$ cat src/rtl/debug_bridge.sv
// UART debug bridge: host commands for ping, pause/resume/step, breakpoints and program
// download, with signal snapshot frames sent back over the same serial link.
module debug_bridge #(
  parameter int unsigned CLKS_PER_BIT = 868,
  parameter int unsigned ISA_WIDTH    = 32,
  parameter int unsigned ADDR_WIDTH   = 14,
  parameter int unsigned SIG_WORDS    = 2,
  parameter int unsigned BP_COUNT     = 4
) (
  input  logic                          clk,
  input  logic                          rst_n,
  input  logic                          uart_rx,
  output logic                          uart_tx,
  input  logic [ISA_WIDTH-1:0]          pc,
  input  logic [SIG_WORDS*ISA_WIDTH-1:0] signals,
  output logic [ADDR_WIDTH-1:0]         uart_addr,
  output logic [ISA_WIDTH-1:0]          uart_data,
  output logic                          uart_write_enable,
  output logic                          debug_pause,
  output logic                          uart_complete
);

  localparam int unsigned CntW     = $clog2(CLKS_PER_BIT);
  localparam int unsigned IsaBytes = ISA_WIDTH / 8;
  localparam int unsigned SigW     = SIG_WORDS * ISA_WIDTH;
  localparam int unsigned SigBytes = SigW / 8;
  localparam int unsigned Timeout  = 10 * CLKS_PER_BIT;
  localparam int unsigned IdleW    = $clog2(Timeout + 1);
  localparam int unsigned ByteCntW = $clog2(IsaBytes + 1);
  localparam int unsigned IdxW     = $clog2(SigBytes + 2);
  localparam int unsigned BpW      = (BP_COUNT > 1) ? $clog2(BP_COUNT) : 1;

  localparam logic [CntW-1:0] BitLast  = CntW'(CLKS_PER_BIT - 1);
  localparam logic [CntW-1:0] HalfLast = CntW'(CLKS_PER_BIT / 2 - 1);

  typedef enum logic [1:0] {RxIdle, RxStart, RxData, RxStop} rx_state_e;
  typedef enum logic [1:0] {TxIdle, TxStart, TxData, TxStop} tx_state_e;
  typedef enum logic [2:0] {CmdOpcode, CmdProgram, CmdBpIdx, CmdBpPc, CmdClrIdx} cmd_state_e;

  // ---------------- receiver ----------------
  logic            rx_s1_q, rx_s2_q;
  rx_state_e       rx_state_q, rx_state_d;
  logic [CntW-1:0] rx_cnt_q, rx_cnt_d;
  logic [2:0]      rx_bit_q, rx_bit_d;
  logic [7:0]      rx_shift_q, rx_shift_d;
  logic            rx_valid;
  logic [7:0]      rx_byte;

  assign rx_byte = rx_shift_q;

  always_comb begin
    rx_state_d = rx_state_q;
    rx_cnt_d   = rx_cnt_q + 1'b1;
    rx_bit_d   = rx_bit_q;
    rx_shift_d = rx_shift_q;
    rx_valid   = 1'b0;
    unique case (rx_state_q)
      RxIdle: begin
        rx_cnt_d = '0;
        if (!rx_s2_q) rx_state_d = RxStart;
      end
      RxStart: if (rx_cnt_q == HalfLast) begin
        rx_cnt_d   = '0;
        rx_bit_d   = '0;
        rx_state_d = rx_s2_q ? RxIdle : RxData;
      end
      RxData: if (rx_cnt_q == BitLast) begin
        rx_cnt_d   = '0;
        rx_shift_d = {rx_s2_q, rx_shift_q[7:1]};
        rx_bit_d   = rx_bit_q + 1'b1;
        if (rx_bit_q == 3'd7) rx_state_d = RxStop;
      end
      RxStop: if (rx_cnt_q == BitLast) begin
        rx_valid   = rx_s2_q;  // low stop bit drops the byte
        rx_state_d = RxIdle;
      end
      default: rx_state_d = RxIdle;
    endcase
  end

  always_ff @(posedge clk or negedge rst_n) begin
    if (!rst_n) begin
      rx_s1_q    <= 1'b1;
      rx_s2_q    <= 1'b1;
      rx_state_q <= RxIdle;
      rx_cnt_q   <= '0;
      rx_bit_q   <= '0;
      rx_shift_q <= '0;
    end else begin
      rx_s1_q    <= uart_rx;
      rx_s2_q    <= rx_s1_q;
      rx_state_q <= rx_state_d;
      rx_cnt_q   <= rx_cnt_d;
      rx_bit_q   <= rx_bit_d;
      rx_shift_q <= rx_shift_d;
    end
  end

  // ---------------- transmitter ----------------
  tx_state_e       tx_state_q, tx_state_d;
  logic [CntW-1:0] tx_cnt_q, tx_cnt_d;
  logic [2:0]      tx_bit_q, tx_bit_d;
  logic [7:0]      tx_shift_q, tx_shift_d;
  logic            tx_q, tx_d;
  logic            tx_go;
  logic [7:0]      tx_byte;

  always_comb begin
    tx_state_d = tx_state_q;
    tx_cnt_d   = tx_cnt_q + 1'b1;
    tx_bit_d   = tx_bit_q;
    tx_shift_d = tx_shift_q;
    tx_d       = tx_q;
    unique case (tx_state_q)
      TxIdle: begin
        tx_cnt_d = '0;
        tx_d     = 1'b1;
        if (tx_go) begin
          tx_shift_d = tx_byte;
          tx_d       = 1'b0;
          tx_state_d = TxStart;
        end
      end
      TxStart: if (tx_cnt_q == BitLast) begin
        tx_cnt_d   = '0;
        tx_bit_d   = '0;
        tx_d       = tx_shift_q[0];
        tx_state_d = TxData;
      end
      TxData: if (tx_cnt_q == BitLast) begin
        tx_cnt_d = '0;
        if (tx_bit_q == 3'd7) begin
          tx_d       = 1'b1;
          tx_state_d = TxStop;
        end else begin
          tx_shift_d = tx_shift_q >> 1;
          tx_d       = tx_shift_q[1];
          tx_bit_d   = tx_bit_q + 1'b1;
        end
      end
      TxStop: if (tx_cnt_q == BitLast) tx_state_d = TxIdle;
      default: tx_state_d = TxIdle;
    endcase
  end

  always_ff @(posedge clk or negedge rst_n) begin
    if (!rst_n) begin
      tx_state_q <= TxIdle;
      tx_cnt_q   <= '0;
      tx_bit_q   <= '0;
      tx_shift_q <= '0;
      tx_q       <= 1'b1;
    end else begin
      tx_state_q <= tx_state_d;
      tx_cnt_q   <= tx_cnt_d;
      tx_bit_q   <= tx_bit_d;
      tx_shift_q <= tx_shift_d;
      tx_q       <= tx_d;
    end
  end

  assign uart_tx = tx_q;

  // ---------------- frame sequencer with one pending slot ----------------
  logic            req_new, req_sig;
  logic            frame_busy_q, frame_busy_d, frame_sig_q, frame_sig_d;
  logic [IdxW-1:0] frame_idx_q, frame_idx_d, frame_last;
  logic [SigW-1:0] snap_q, snap_d, pend_snap_q, pend_snap_d;
  logic            pend_valid_q, pend_valid_d, pend_sig_q, pend_sig_d;

  assign frame_last = frame_sig_q ? IdxW'(SigBytes + 1) : IdxW'(1);
  assign tx_byte    = (frame_idx_q == '0) ? (frame_sig_q ? 8'h01 : 8'h02) : snap_q[7:0];

  always_comb begin
    frame_busy_d = frame_busy_q;
    frame_sig_d  = frame_sig_q;
    frame_idx_d  = frame_idx_q;
    snap_d       = snap_q;
    pend_valid_d = pend_valid_q;
    pend_sig_d   = pend_sig_q;
    pend_snap_d  = pend_snap_q;
    tx_go        = 1'b0;
    if (frame_busy_q && tx_state_q == TxIdle) begin
      if (frame_idx_q != frame_last) begin
        tx_go       = 1'b1;
        frame_idx_d = frame_idx_q + 1'b1;
        if (frame_idx_q != '0) snap_d = snap_q >> 8;
      end else begin
        frame_busy_d = 1'b0;
      end
    end
    if (!frame_busy_q) begin
      if (pend_valid_q) begin
        frame_busy_d = 1'b1;
        frame_sig_d  = pend_sig_q;
        snap_d       = pend_snap_q;
        frame_idx_d  = '0;
        pend_valid_d = 1'b0;
      end else if (req_new) begin
        frame_busy_d = 1'b1;
        frame_sig_d  = req_sig;
        snap_d       = signals;
        frame_idx_d  = '0;
      end
    end
    // A request not started directly lands in the slot if the slot is (or is becoming) free.
    if (req_new && (frame_busy_q ? !pend_valid_q : pend_valid_q)) begin
      pend_valid_d = 1'b1;
      pend_sig_d   = req_sig;
      pend_snap_d  = signals;
    end
  end

  always_ff @(posedge clk or negedge rst_n) begin
    if (!rst_n) begin
      frame_busy_q <= 1'b0;
      frame_sig_q  <= 1'b0;
      frame_idx_q  <= '0;
      snap_q       <= '0;
      pend_valid_q <= 1'b0;
      pend_sig_q   <= 1'b0;
      pend_snap_q  <= '0;
    end else begin
      frame_busy_q <= frame_busy_d;
      frame_sig_q  <= frame_sig_d;
      frame_idx_q  <= frame_idx_d;
      snap_q       <= snap_d;
      pend_valid_q <= pend_valid_d;
      pend_sig_q   <= pend_sig_d;
      pend_snap_q  <= pend_snap_d;
    end
  end

  // ---------------- command decoder ----------------
  cmd_state_e          cmd_q, cmd_d;
  logic                pause_q, pause_d, step_q, step_d;
  logic [BP_COUNT-1:0] bp_en_q, bp_en_d;
  logic [ISA_WIDTH-1:0] bp_pc_q [BP_COUNT];
  logic [ISA_WIDTH-1:0] bp_pc_d [BP_COUNT];
  logic [BpW-1:0]      bp_idx_q, bp_idx_d;
  logic                bp_ok_q, bp_ok_d, bp_hit;
  logic [ByteCntW-1:0] byte_cnt_q, byte_cnt_d;
  logic [ISA_WIDTH-1:0] word_q, word_d, word_next, data_q, data_d;
  logic [ADDR_WIDTH-1:0] addr_q, addr_d;
  logic                we_q, we_d, complete_q, complete_d;
  logic [IdleW-1:0]    idle_q, idle_d;
  logic                last_byte;

  assign word_next = (word_q >> 8) | (ISA_WIDTH'(rx_byte) << (ISA_WIDTH - 8));
  assign last_byte = (byte_cnt_q == ByteCntW'(IsaBytes - 1));

  always_comb begin
    bp_hit = 1'b0;
    for (int unsigned i = 0; i < BP_COUNT; i++) begin
      if (bp_en_q[i] && pc == bp_pc_q[i]) bp_hit = 1'b1;
    end
  end

  always_comb begin
    cmd_d      = cmd_q;
    pause_d    = pause_q;
    step_d     = 1'b0;
    bp_en_d    = bp_en_q;
    bp_pc_d    = bp_pc_q;
    bp_idx_d   = bp_idx_q;
    bp_ok_d    = bp_ok_q;
    byte_cnt_d = byte_cnt_q;
    word_d     = word_q;
    data_d     = data_q;
    addr_d     = we_q ? addr_q + 1'b1 : addr_q;
    we_d       = 1'b0;
    complete_d = 1'b0;
    idle_d     = idle_q;
    req_new    = 1'b0;
    req_sig    = 1'b0;

    if (step_q || (!pause_q && bp_hit)) begin
      pause_d = 1'b1;
      req_new = 1'b1;
      req_sig = 1'b1;
    end

    unique case (cmd_q)
      CmdOpcode: if (rx_valid) begin
        case (rx_byte)
          8'h03: begin req_new = 1'b1; req_sig = 1'b0; end
          8'h04: begin pause_d = 1'b1; req_new = 1'b1; req_sig = 1'b1; end
          8'h05: pause_d = 1'b0;
          8'h06: if (pause_q) begin pause_d = 1'b0; step_d = 1'b1; end
          8'h07: begin
            pause_d    = 1'b1;
            addr_d     = '0;
            byte_cnt_d = '0;
            idle_d     = '0;
            cmd_d      = CmdProgram;
          end
          8'h08: cmd_d = CmdBpIdx;
          8'h09: cmd_d = CmdClrIdx;
          default: ;
        endcase
      end
      CmdProgram: begin
        if (!rx_s2_q || rx_state_q != RxIdle) begin
          idle_d = '0;
        end else if (idle_q == IdleW'(Timeout - 1)) begin
          complete_d = 1'b1;
          byte_cnt_d = '0;
          cmd_d      = CmdOpcode;
        end else begin
          idle_d = idle_q + 1'b1;
        end
        if (rx_valid) begin
          word_d     = word_next;
          byte_cnt_d = byte_cnt_q + 1'b1;
          if (last_byte) begin
            byte_cnt_d = '0;
            data_d     = word_next;
            we_d       = 1'b1;
          end
        end
      end
      CmdBpIdx: if (rx_valid) begin
        bp_idx_d   = rx_byte[BpW-1:0];
        bp_ok_d    = 32'(rx_byte) < BP_COUNT;
        byte_cnt_d = '0;
        cmd_d      = CmdBpPc;
      end
      CmdBpPc: if (rx_valid) begin
        word_d     = word_next;
        byte_cnt_d = byte_cnt_q + 1'b1;
        if (last_byte) begin
          byte_cnt_d = '0;
          cmd_d      = CmdOpcode;
          if (bp_ok_q) begin
            bp_pc_d[bp_idx_q] = word_next;
            bp_en_d[bp_idx_q] = 1'b1;
          end
        end
      end
      CmdClrIdx: if (rx_valid) begin
        if (32'(rx_byte) < BP_COUNT) bp_en_d[rx_byte[BpW-1:0]] = 1'b0;
        cmd_d = CmdOpcode;
      end
      default: cmd_d = CmdOpcode;
    endcase
  end

  always_ff @(posedge clk or negedge rst_n) begin
    if (!rst_n) begin
      cmd_q      <= CmdOpcode;
      pause_q    <= 1'b1;
      step_q     <= 1'b0;
      bp_en_q    <= '0;
      bp_pc_q    <= '{default: '0};
      bp_idx_q   <= '0;
      bp_ok_q    <= 1'b0;
      byte_cnt_q <= '0;
      word_q     <= '0;
      data_q     <= '0;
      addr_q     <= '0;
      we_q       <= 1'b0;
      complete_q <= 1'b0;
      idle_q     <= '0;
    end else begin
      cmd_q      <= cmd_d;
      pause_q    <= pause_d;
      step_q     <= step_d;
      bp_en_q    <= bp_en_d;
      bp_pc_q    <= bp_pc_d;
      bp_idx_q   <= bp_idx_d;
      bp_ok_q    <= bp_ok_d;
      byte_cnt_q <= byte_cnt_d;
      word_q     <= word_d;
      data_q     <= data_d;
      addr_q     <= addr_d;
      we_q       <= we_d;
      complete_q <= complete_d;
      idle_q     <= idle_d;
    end
  end

  assign uart_addr         = addr_q;
  assign uart_data         = data_q;
  assign uart_write_enable = we_q;
  assign debug_pause       = pause_q;
  assign uart_complete     = complete_q;

endmodule

$ cat config.mk
export PLATFORM = asap7
export DESIGN_NAME = debug_bridge
export DESIGN_NICKNAME = d
export VERILOG_FILES = /design/src/rtl/debug_bridge.sv
export SDC_FILE = /design/constraint.sdc
export NUM_CORES = 1
export LEC_CHECK = 0
export BUFFER_PORTS_ARGS = -buffer_cell BUFx2_ASAP7_75t_R
export CORE_MARGIN = 1
export CORE_UTILIZATION = 30
export CORNER = TC
export CTS_CLUSTER_DIAMETER = 40
export DETAILED_ROUTE_END_ITERATION = 10
export GPL_TIMING_DRIVEN = 0
export PLACE_DENSITY = 0.47
export SLEW_MARGIN = 20
export SYNTH_ARGS = -nofsm -noshare
export SYNTH_HDL_FRONTEND = slang
export SYNTH_SLANG_ARGS = --single-unit
$ cat constraint.sdc
# times in ps, capacitances in fF
create_clock -name clk -period 948 [get_ports clk]
set_clock_uncertainty 10 [all_clocks]
set_input_delay 189.6 -clock clk [delete_from_list [all_inputs] [get_ports clk]]
set_output_delay 189.6 -clock clk [all_outputs]
set_load 1 [all_outputs]
==> summary.md, run 1 <==
| Metric | Value |
|---|---|
| Status | finished clean |
| P_leak | about 0.33 uW |
| # H-tree levels | 1 |
| XOR/XNOR share of the synthesized area | 0.03945 |
| Clock root cell | BUFx8 |
| WL M3 | between 4 and 5 mm |
| Final period util | 0.5817 |
| # IOs | 149 |
| Routed Antenna Nets | 0 |
| Cell accounting for the most synthesized area | DFFASRHQNx1 |
| Die X | ~36 um |
| Post-CTS sizing | 0 |
| Seq cells post-synth | 414 |
| Worst skew pair latency | approximately 110 ps |
| GPL Wtd Cong | 0.5686 |
| Worst r2r dst | pend_snap_q[7]$_DFFE_PN0P_ |
| Mean Syn Cell Area | ~0.15 um^2 |
| GR Overflow Total | 0 |
| Syn Inst Count | about 2.3k |
| Cts hold-fix bufs | 0 |
| Worst reg2reg path startpoint | rx_cnt_q[1]$_DFF_PN0_ |
| Vias | 24.31k |
| Yosys warns | 1 |
| Share of the synthesized area in the top cell type | 0.4541 |
| Initial DRC Count | roughly 510 |
| Vias in the first global route | between 20k and 25k |
| DP HPWL | about 6.9 mm |
| Setup Crit Path Kind | primary input to register |
| Largest family of logic cells by synthesized area | compound AO/OA/AOI/OAI gates |
| Unrepaired setup endpoints after global routing | no |
| Clock transition at the registers of the reported paths | 17 ps |
| Sequential-to-total area share from yosys stat | 0.4541 |
| Max Slew Vio Count | 0 |
| Fraction of layout instances using a drive strength above 1 | 0.3422 |
| CP Max Fanout | 10 |
| TritonCTS Buffers | 28 |
| Worst Min Path Start | rx_s1_q$_DFF_PN1_ |
| M2 Wirelength | around 4.0 mm |
| Mapped Area | about 350 um^2 |
| Clock Tree Buf Depth | 3 |
| Worst hold slack | 35.27 ps |
| Ys async rst share | 1.000 |
| Fill count | 5381 |
| Relative slew slack | 0.4251 |
| First-pass GRT wire length | ~14 mm |
| Layout Utilization | 0.3472 |
| Tot Pwr | approximately 790 uW |
| Hold Path Sink | rx_s2_q$_DFF_PN1_ |
| Crit path required time | approximately 1000 ps |
| Starting Density | 0.3019 |
| Setup_tns | 0 ps |
| Hold Fails Final Rpt | 0 |
| Top FF cell, synth | DFFASRHQNx1 |
| Final wirelength | 9.515 mm |
| Clk sinks | around 410 |
| WL/cell | just under 3 um |
| Post-synthesis simple-gate area fraction | 0.1977 |
| Min Clock Period, post-route | 551.4 ps |
| Complex-gate fraction of the synthesized area | 0.2426 |
| Critical path endpoint category | register |
| Adder-cell share of the synthesized area | 0.0007594 |
| # diodes | 0 |
| Crit path DAT | 621 ps |
| Max-cap violations | 0 |
| Worst reg2reg path depth | 11 |
| Port bufs | approximately 130 |
| Core area | 0.001145 mm^2 |
| Post-DP Area | slightly below 400 um^2 |
| CTS tree | done |
| DRC | 0 |
| Hold Crit Class | register to register |
| # setup viols final | 0 |
| Register area | about 160 um^2 |
| Hold path cells | 1 |
| Pwr Density | around 2000 mW/mm^2 |
| Largest cells by area after synthesis | DFFASRHQNx1 45%, AND2x2 5.6%, AOI21x1 4.9%, AO211x2 4.4%, OA21x2 4.2% |
| Final Instance Area | between 300 and 400 um^2 |
| Die area | about 0.0013 mm^2 |
| Max VDD drop | about 0.0013 V |
| All-Layer GR Usage | 0.08603 |
| Startpoint Class | primary input |
| Largest net degree at the start of global routing | about 80 |
| Std cell rows | roughly 130 |
| R2R Setup Slk | between 400 and 500 ps |
| Layout area overhead | 14.99% |
| Fin nets | 2989 |
| Yosys cell types | 38 |
| Fmax | about 1800 MHz |
| Routed M4 length | 675 um |
| DR vias/cell | roughly 7.5 |
| Multi-input logic area | around 170 um^2 |
| Die Y | ~36 um |
| Slew @ Worst Pin | about 180 ps |
| Post-CTS setup buffers | 0 |
| Initial DRT Pass Iterations | 4 |
worst max-delay path, cell delays in order:
cell and delay (ps):
BUFx2 30, XNOR2x2 41, OR4x1 41, OR5x1 49
OR5x1 53, AND4x1 32, OR2x2 37, BUFx2 40
BUFx2 50, NAND2x2 25, MAJx2 27
synthesized netlist by cell type (all sizes together) (6+ instances only):
cell type / n
DFFASRHQN: 414
AND2: 223
BUF: 191
INV: 176
NAND2: 150
AO21: 149
AOI21: 144
OA21: 141
AND3: 106
OR3: 96
XNOR2: 69
AO211: 65
OR2: 61
AOI22: 49
NOR2: 46
AO22: 31
OA211: 29
OR4: 28
OR5: 23
OAI21: 21
OAI22: 21
AND4: 19
XOR2: 16
AOI211: 10
AND5: 7
AO32: 6
through the flow:
stage | cells | worst slack (ps)
4_1_cts | 3224 | 402.4
6_report | 3224 | 396.6
2_1_floorplan | 2721 | 378.4
3_3_place_gp | 3167 | -412.8
3_5_place_dp | 3173 | 297.7
5_1_grt | 3224 | 390.2
registers in the layout (all words and copies together), names as in the netlist, 2 cells and up:
signal,count
tx_bit_q,3
rx_state_q,2
frame_idx_q,4
bp_idx_q,2
rx_bit_q,3
word_q,24
idle_q,14
uart_addr,14
uart_data,32
rx_cnt_q,10
tx_shift_q,8
snap_q,64
cmd_q,3
rx_byte,8
pend_snap_q,64
byte_cnt_q,3
tx_cnt_q,10
tx_state_q,2
bp_pc_q,128
bp_en_q,4
layout make-up:
type | instances | share of cell area
Clock buffer | 40 | 0.02620
Inverter | 176 | 0.01948
Clock inverter | 11 | 0.004513
Tie cell | 414 | 0.04557
Buffer | 191 | 0.03720
Tap cell | 313 | 0.02297
Multi-Input combinational cell | 1526 | 0.4179
Timing Repair Buffer | 139 | 0.03126
Sequential cell | 414 | 0.3949
layout by cell type, fill, tap and decap left out, types with 4 or more instances in the layout:
cell,n
OA22x2,4
INVx1,175
AO21x1,149
OAI21x1,21
AOI211x1,10
AO32x1,6
OA21x2,141
AND4x1,19
TIEHIx1,414
AOI22x1,49
AND3x1,106
NOR2x1,46
OR5x1,23
AO221x1,5
BUFx3,9
OA211x2,29
OR2x2,61
BUFx10,6
BUFx24,6
NAND2x1,149
DFFASRHQNx1,414
BUFx8,6
AO211x2,65
OAI22x1,21
BUFx16f,25
XNOR2x2,69
BUFx2,308
INVx3,4
AOI21x1,144
AO22x1,31
AND2x2,223
BUFx6f,10
AND5x1,7
OR3x1,96
OR4x1,28
XOR2x2,16
routing by layer:
metal  up-vias  share of wire  track usage
M3        1167           0.49       0.1752
M6           0              0            0
M7           -              0            0
M5           0          0.023      0.01310
M2       14370           0.42       0.2120
M1        8631              -            -
M4         141          0.071      0.01863
where the power goes:
group / switching [uW] / internal (uW) / total [uW] / leakage, uW
logic: 36.8 / 18.8 / 55.9 / 0.258
registers: 0.160 / 284 / 284 / 0.0590
clock network: 209 / 237 / 446 / 0.0177
kinds of logic (layout without fill, tap and decap cells):
group	Yosys count	count (layout)
and+or+nand+nor	761	761
AOI/OAI and AO/OA	678	678
DFF	414	414
buffers and inverters	367	557
xor gates and xnor gates	85	85
adders and majority gates	2	2
other	1	414
worst max path at each step:
| stage | start | to |
|---|---|---|
| floorplan | pc[10] | snap_q[63]$_DFF_PN0_ |
| CTS | pc[25] | pend_valid_q$_DFFE_PN0P_ |
| global placement | rst_n | rx_s1_q$_DFF_PN1_ |
| detailed placement | pc[25] | pend_valid_q$_DFFE_PN0P_ |
| finish | pc[9] | pend_valid_q$_DFFE_PN0P_ |
| global route | pc[9] | pend_valid_q$_DFFE_PN0P_ |
Power figures use the tool's default switching activity.
==> run 2: changes to the inputs <==
==> constraint.sdc (replaced) <==
# times in ps, capacitances in fF
create_clock -name clk -period 570 [get_ports clk]
set_clock_uncertainty 10 [all_clocks]
set_input_delay 114 -clock clk [delete_from_list [all_inputs] [get_ports clk]]
set_output_delay 114 -clock clk [all_outputs]
set_load 1 [all_outputs]
==> summary.md, run 2 (synthesis results as in run 1) <==
| Metric | Value |
|---|---|
| Status | finished clean |
| Vias in the first global route | 22.13k (+0.059%) |
| GPL Wtd Cong | 0.5686 (unchanged) |
| Worst reg2reg path depth | 11 (unchanged) |
| WL/cell | 2.947 um (-0.14%) |
| Final worst setup slack | 45.17 ps (-351.4 ps) |
| Critical path endpoint category | register |
| Fill count | 5383 (+0.037%) |
| # H-tree levels | 1 (unchanged) |
| Hold Crit Class | primary input to register |
| Die X | 35.94 um (unchanged) |
| Worst r2r dst | pend_snap_q[7]$_DFFE_PN0P_ |
| Setup_tns | 0 ps (unchanged) |
| Largest net degree at the start of global routing | 82 (unchanged) |
| Final wirelength | 9.508 mm (about the same) |
| Fraction of layout instances using a drive strength above 1 | 0.3426 (+0.0004517) |
| Setup Crit Path Kind | register to register |
| # IOs | 149 (unchanged) |
| Clock transition at the registers of the reported paths | 17 ps (about the same) |
| Largest register FFs | 128 (unchanged) |
| Unrepaired setup endpoints after global routing | no |
| Relative slew slack | 0.4110 (-0.01419) |
| Regs by FF count | bp_pc_q x128, pend_snap_q x64, snap_q x64 |
| Max-cap violations | 0 (unchanged) |
| Most flops, register | bp_pc_q |
| TritonCTS Buffers | 28 (unchanged) |
| CTS tree | done |
| R2R Setup Slk | 45 ps (-374 ps) |
| Starting Density | 0.3019 (unchanged) |
| DRC | 0 (unchanged) |
| Layout area overhead | 15.04% (about the same) |
| Pre-CTS setup slack | -4.744 ps (-302.4 ps) |
| Vias | 24.32k (+0.045%) |
| Clock root cell | BUFx8 |
| Post-CTS setup buffers | 0 (unchanged) |
| Initial DRC Count | 504 (-0.20%) |
| Fin nets | 2991 (+0.067%) |
| Routed Antenna Nets | 0 (unchanged) |
| Std cell rows | 125 (unchanged) |
| Crit path required time | 638 ps (-380 ps) |
| Worst hold slack | 16.16 ps (-19.11 ps) |
| CP Max Fanout | 10 (unchanged) |
| All-Layer GR Usage | 0.08603 (unchanged) |
| First-pass GRT wire length | 13.88 mm (unchanged) |
| Hold Path Sink | rx_s1_q$_DFF_PN1_ |
| Worst reg2reg path startpoint | rx_cnt_q[1]$_DFF_PN0_ |
| P_leak | 0.3344 uW (about the same) |
| DR vias/cell | 7.540 (about the same) |
| Slew @ Worst Pin | 188.5 ps (+4.541 ps) |
| Die area | 0.001292 mm^2 (unchanged) |
| Worst Min Path Start | uart_rx |
| Port bufs | 133 (unchanged) |
| Hold Fails Final Rpt | 0 (unchanged) |
| Final period util | 0.9208 |
| GR Overflow Total | 0 (unchanged) |
| Startpoint Class | register |
| Pwr Density | 3288 mW/mm^2 (+66%) |
| Fmax | around 1900 MHz |
| Core area | 0.001145 mm^2 (unchanged) |
| Commonest cells after routing, fill and taps aside | 414 x DFFASRHQNx1, 414 x TIEHIx1, 310 x BUFx2 |
| Initial DRT Pass Iterations | 4 (unchanged) |
| # setup viols final | 0 (unchanged) |
| Worst skew pair latency | 109 ps (about the same) |
| Launch point of the worst path | rx_cnt_q[1]$_DFF_PN0_ |
| Max VDD drop | 0.002107 V (+66%) |
| Hold path cells | 2 (+1) |
| Clk sinks | 414 (unchanged) |
| Die Y | 35.94 um (unchanged) |
| Clock Tree Buf Depth | 3 (unchanged) |
| Crit path DAT | 592 ps (-28 ps) |
| Max Slew Vio Count | 0 (unchanged) |
| Tot Pwr | 1307 uW (+66%) |
| # diodes | 0 (unchanged) |
| Min Clock Period, post-route | between 500 and 600 ps |
| DP HPWL | 6.899 mm (unchanged) |
[run 2: where the power goes]
| group | internal (uW) | switching [uW] |
|---|---|---|
| Sequential | 472 | 0.266 |
| Clock | 395 | 347 |
| Combinational | 31.4 | 61.4 |
[run 2: how the worst max path moves through the flow]
stage / endpoint / slack [ps] / cells past startpoint
3_3_place_gp: rx_s1_q$_DFF_PN1_ / -715 / 1
2_1_floorplan: snap_q[63]$_DFF_PN0_ / 76 / 11
3_5_place_dp: pend_valid_q$_DFFE_PN0P_ / -5 / 11
6_report: pend_snap_q[7]$_DFFE_PN0P_ / 45 / 11
5_1_grt: pend_snap_q[6]$_DFFE_PN0P_ / 34 / 11
4_1_cts: pend_snap_q[7]$_DFFE_PN0P_ / 49 / 11
[run 2: repair_timing]
| item | 4_1_cts | 5_1_grt |
|---|---|---|
| hold buffers | 2 | 0 |
| endpoints found under the setup margin | 0 | 0 |
| gates resized for setup | 0 | 0 |
| endpoints found under the hold margin | 9 | 0 |
[run 2: per-stage QoR]
step | instance area (um^2) | cells | utilization
final | 397.5 | 3226 | 0.3473
after global routing | 397.5 | 3226 | 0.3473
after CTS | 397.5 | 3226 | 0.3473
after detailed placement | 385.2 | 3173 | 0.3365
after global placement | 382.5 | 3167 | 0.3342
after floorplan | 363.6 | 2721 | -
[run 2: layout make-up]
class                   count  area (um^2)  area share
repair buffers            141        12.57     0.03161
multi-input cells        1526        166.1      0.4177
flip-flops and latches    414        156.9      0.3948
inverters                 176        7.742     0.01947
clock inverters            11        1.793    0.004511
plain buffers             191        14.78     0.03719
tie cells                 414        18.11     0.04555
well taps                 313        9.127     0.02296
clock buffers              40        10.41     0.02619
[run 2: worst max-delay path, stage by stage (launching register included)]
cell,delay (ps)
DFFASRHQNx1,84
OR4x1,56
OR3x1,37
OR5x1,68
OR4x1,51
OA211x2,42
BUFx6f,22
INVx4,17
OA21x2,28
BUFx6f,25
BUFx6f,26
OA21x2,23
[run 2: layer usage]
metal	up-vias	wire, um	global-route usage
M7	-	0	0
M6	0	0	0
M5	0	215	0.01310
M4	140	674	0.01868
M3	1154	4633	0.1752
M2	14400	3985	0.2120
M1	8635	-	-
==> run 3: changes to the inputs <==
==> constraint.sdc (replaced) <==
# times in ps, capacitances in fF
create_clock -name clk -period 597 [get_ports clk]
set_clock_uncertainty 10 [all_clocks]
set_input_delay 119.4 -clock clk [delete_from_list [all_inputs] [get_ports clk]]
set_output_delay 119.4 -clock clk [all_outputs]
set_load 1 [all_outputs]
==> summary.md, run 3 (synthesis results as in run 1) <==
| Metric | Value |
|---|---|
| Regs by FF count | bp_pc_q x128, pend_snap_q x64, snap_q x64 |
| TritonCTS Buffers | 28 (unchanged) |
| Total net switching power | 390.2 uW (-4.4%) |
| Core area | 0.001145 mm^2 (unchanged) |
| All-Layer GR Usage | 0.08603 (unchanged) |
| M2 Wirelength | 3.989 mm (+0.10%) |
| Clk sinks | 414 (unchanged) |
| DR vias/cell | 7.549 (+0.11%) |
| Layout area overhead | 15.02% (about the same) |
| Switching part of the total power | 0.3126 (about the same) |
| Largest net degree at the start of global routing | 82 (unchanged) |
| Max VDD drop | 0.002011 V (-4.6%) |
| Hold Crit Class | primary input to async pin |
| First-pass GRT wire length | 13.88 mm (unchanged) |
| Routed M4 length | 675 um (+0.15%) |
| Gate power share | 0.071 (about the same) |
| Commonest cells after routing, fill and taps aside | 414 x DFFASRHQNx1, 414 x TIEHIx1, 309 x BUFx2 |
| Min Clock Period, post-route | 527.0 ps (+2.206 ps) |
| GPL Wtd Cong | 0.5686 (unchanged) |
| WL/cell | 2.949 um (about the same) |
| Fraction of layout instances using a drive strength above 1 | 0.3424 (about the same) |
| Pwr Density | 3141 mW/mm^2 (-4.5%) |
| P_leak | 0.3343 uW (about the same) |
| Crit path required time | 665 ps (+27 ps) |
| DRC | 0 (unchanged) |
| Largest register FFs | 128 (unchanged) |
| Crit path DAT | 595 ps (+2 ps) |
| Clock transition at the registers of the reported paths | 17 ps (about the same) |
| Initial DRC Count | 533 (+5.8%) |
| Starting Density | 0.3019 (unchanged) |
| Crit-path max cell delay | 84 ps (about the same) |
| Final Instance Area | 397.5 um^2 (about the same) |
| Internal | 857.7 uW (-4.5%) |
| CP Cell Sequence | OR4x1 > OR3x1 > OR5x1 > OR4x1 > OA211x2 > BUFx6f > INVx4 > OA21x2 > BUFx6f > BUFx6f > OA21x2 |
| Port bufs | 133 (unchanged) |
| Critical path endpoint category | register |
| Hold Fails Final Rpt | 0 (unchanged) |
| # setup viols final | 0 (unchanged) |
| Max-cap violations | 0 (unchanged) |
| Status | finished clean |
| Die X | 35.94 um (unchanged) |
| Cell class contributing the biggest share of worst-path delay | simple AND/OR/NAND/NOR gates |
| Setup Crit Path Kind | register to register |
| Clock Tree Buf Depth | 3 (unchanged) |
| Routed Antenna Nets | 0 (unchanged) |
| Worst skew pair latency | 109 ps (about the same) |
| Post-CTS sizing | 0 (unchanged) |
| Clock power share | 0.567 (about the same) |
| GR Overflow Total | 0 (unchanged) |
| Inst Count DP | 3173 (unchanged) |
| Fin nets | 2990 (-0.033%) |
| Slew @ Worst Pin | 185.9 ps (-2.607 ps) |
| DP HPWL | 6.899 mm (unchanged) |
| Final period util | 0.8828 (-0.03795) |
| Fmax | 1897 MHz (-0.42%) |
| Initial DRT Pass Iterations | 4 (unchanged) |
| Post-CTS setup buffers | 0 (unchanged) |
| Final worst setup slack | 69.96 ps (+24.79 ps) |
| Most flops, register | bp_pc_q |
| WL M3 | 4.629 mm (about the same) |
| Relative slew slack | 0.4191 (+0.008146) |
| Worst path bufs/invs | 4 (unchanged) |
| Die Y | 35.94 um (unchanged) |
| Seq pwr share | 0.361 (about the same) |
| Die area | 0.001292 mm^2 (unchanged) |
| Vias | 24.34k (+0.082%) |
| Vias in the first global route | 22.13k (-0.027%) |
| Clock root cell | BUFx8 |
| CP Max Fanout | 10 (unchanged) |
| Final wirelength | 9.510 mm (about the same) |
| Non-filler instance count after layout | 3225 (-0.031%) |
| Max Slew Vio Count | 0 (unchanged) |
| Unrepaired setup endpoints after global routing | no |
| Startpoint Class | register |
| Fill count | 5382 (-0.019%) |
| CTS tree | done |
| # H-tree levels | 1 (unchanged) |
| Pre-CTS setup slack | 16.86 ps (+21.60 ps) |
| Crit-path slowest cell | DFFASRHQNx1 |
| Layout Utilization | 0.3473 (about the same) |
| Std cell rows | 125 (unchanged) |
| Most frequent cell on the critical path | BUFx6f |
| Post-DP Area | 385.2 um^2 (unchanged) |
| # IOs | 149 (unchanged) |
| # diodes | 0 (unchanged) |
==> run 3: cell count changes in the layout (fill, tap and decap cells not counted) <==
| cell | previous run | this run |
|---|---|---|
| BUFx2 | 310 | 309 |
==> run 3: cell type report <==
cell class                 count  area (um^2)  area share
sequential                   414        156.9      0.3948
inverter                     176        7.742     0.01948
timing repair buffer         140        12.50     0.03144
tap                          313        9.127     0.02296
tie                          414        18.11     0.04556
multi-input combinational   1526        166.1      0.4178
clock inverter                11        1.793    0.004512
buffer                       191        14.78     0.03720
clock buffer                  40        10.41     0.02619
==> run 3: final timing paths <==
path | slack, ps | cells past startpoint | start | to
max reg2reg | 70 | 11 | rx_cnt_q[1]$_DFF_PN0_ | pend_snap_q[7]$_DFFE_PN0P_
min in group clk | 22 | 2 | uart_rx | rx_s1_q$_DFF_PN1_
min reg2reg | 35 | 1 | rx_s1_q$_DFF_PN1_ | rx_s2_q$_DFF_PN1_
max | 70 | 11 | rx_cnt_q[1]$_DFF_PN0_ | pend_snap_q[7]$_DFFE_PN0P_
max in group asynchronous | 333 | 4 | rst_n | pend_snap_q[45]$_DFFE_PN0P_
min | 11 | 1 | rst_n | bp_pc_q[40]$_DFFE_PN0P_
==> run 3: worst reg2reg max path, stage delays in order (launching register included) <==
cell and delay, ps:
DFFASRHQNx1 84, OR4x1 57, OR3x1 37, OR5x1 69
OR4x1 53, OA211x2 43, BUFx6f 22, INVx4 17
OA21x2 30, BUFx6f 25, BUFx6f 29, OA21x2 24
==> run 3: through the flow <==
stage | hold WS (ps) | power, uW | TNS [ps]
finish | 11.00 | 1248 | 0
global route | 7.947 | 1292 | 0
CTS | 1.645 | 1263 | 0
detailed placement | 41.13 | 551.4 | 0
global placement | 41.94 | 545.9 | -145859
floorplan | 36.63 | 506.8 | 0
==> run 3: power groups by stage <==
stage / combinational (uW) / clock [uW] / sequential [uW]
2_1_floorplan: 43.5 / 0 / 463
3_3_place_gp: 82.0 / 0 / 464
3_5_place_dp: 88.2 / 0 / 463
4_1_cts: 88.5 / 723 / 451
5_1_grt: 94.3 / 747 / 450
6_report: 88.8 / 708 / 451
==> run 3: repair_timing <==
item	in CTS	in global routing
setup endpoints to repair	0	0
hold endpoints to repair	1	0
hold buffers	1	0
==> run 3: layer usage <==
| layer | global-route usage | part of all wire | vias to the layer above |
|---|---|---|---|
| M1 | - | - | 8633 |
| M2 | 0.2120 | 0.42 | 14410 |
| M3 | 0.1752 | 0.49 | 1158 |
| M4 | 0.01868 | 0.071 | 141 |
| M5 | 0.01310 | 0.023 | 0 |
| M6 | 0 | 0 | 0 |
| M7 | 0 | 0 | - |
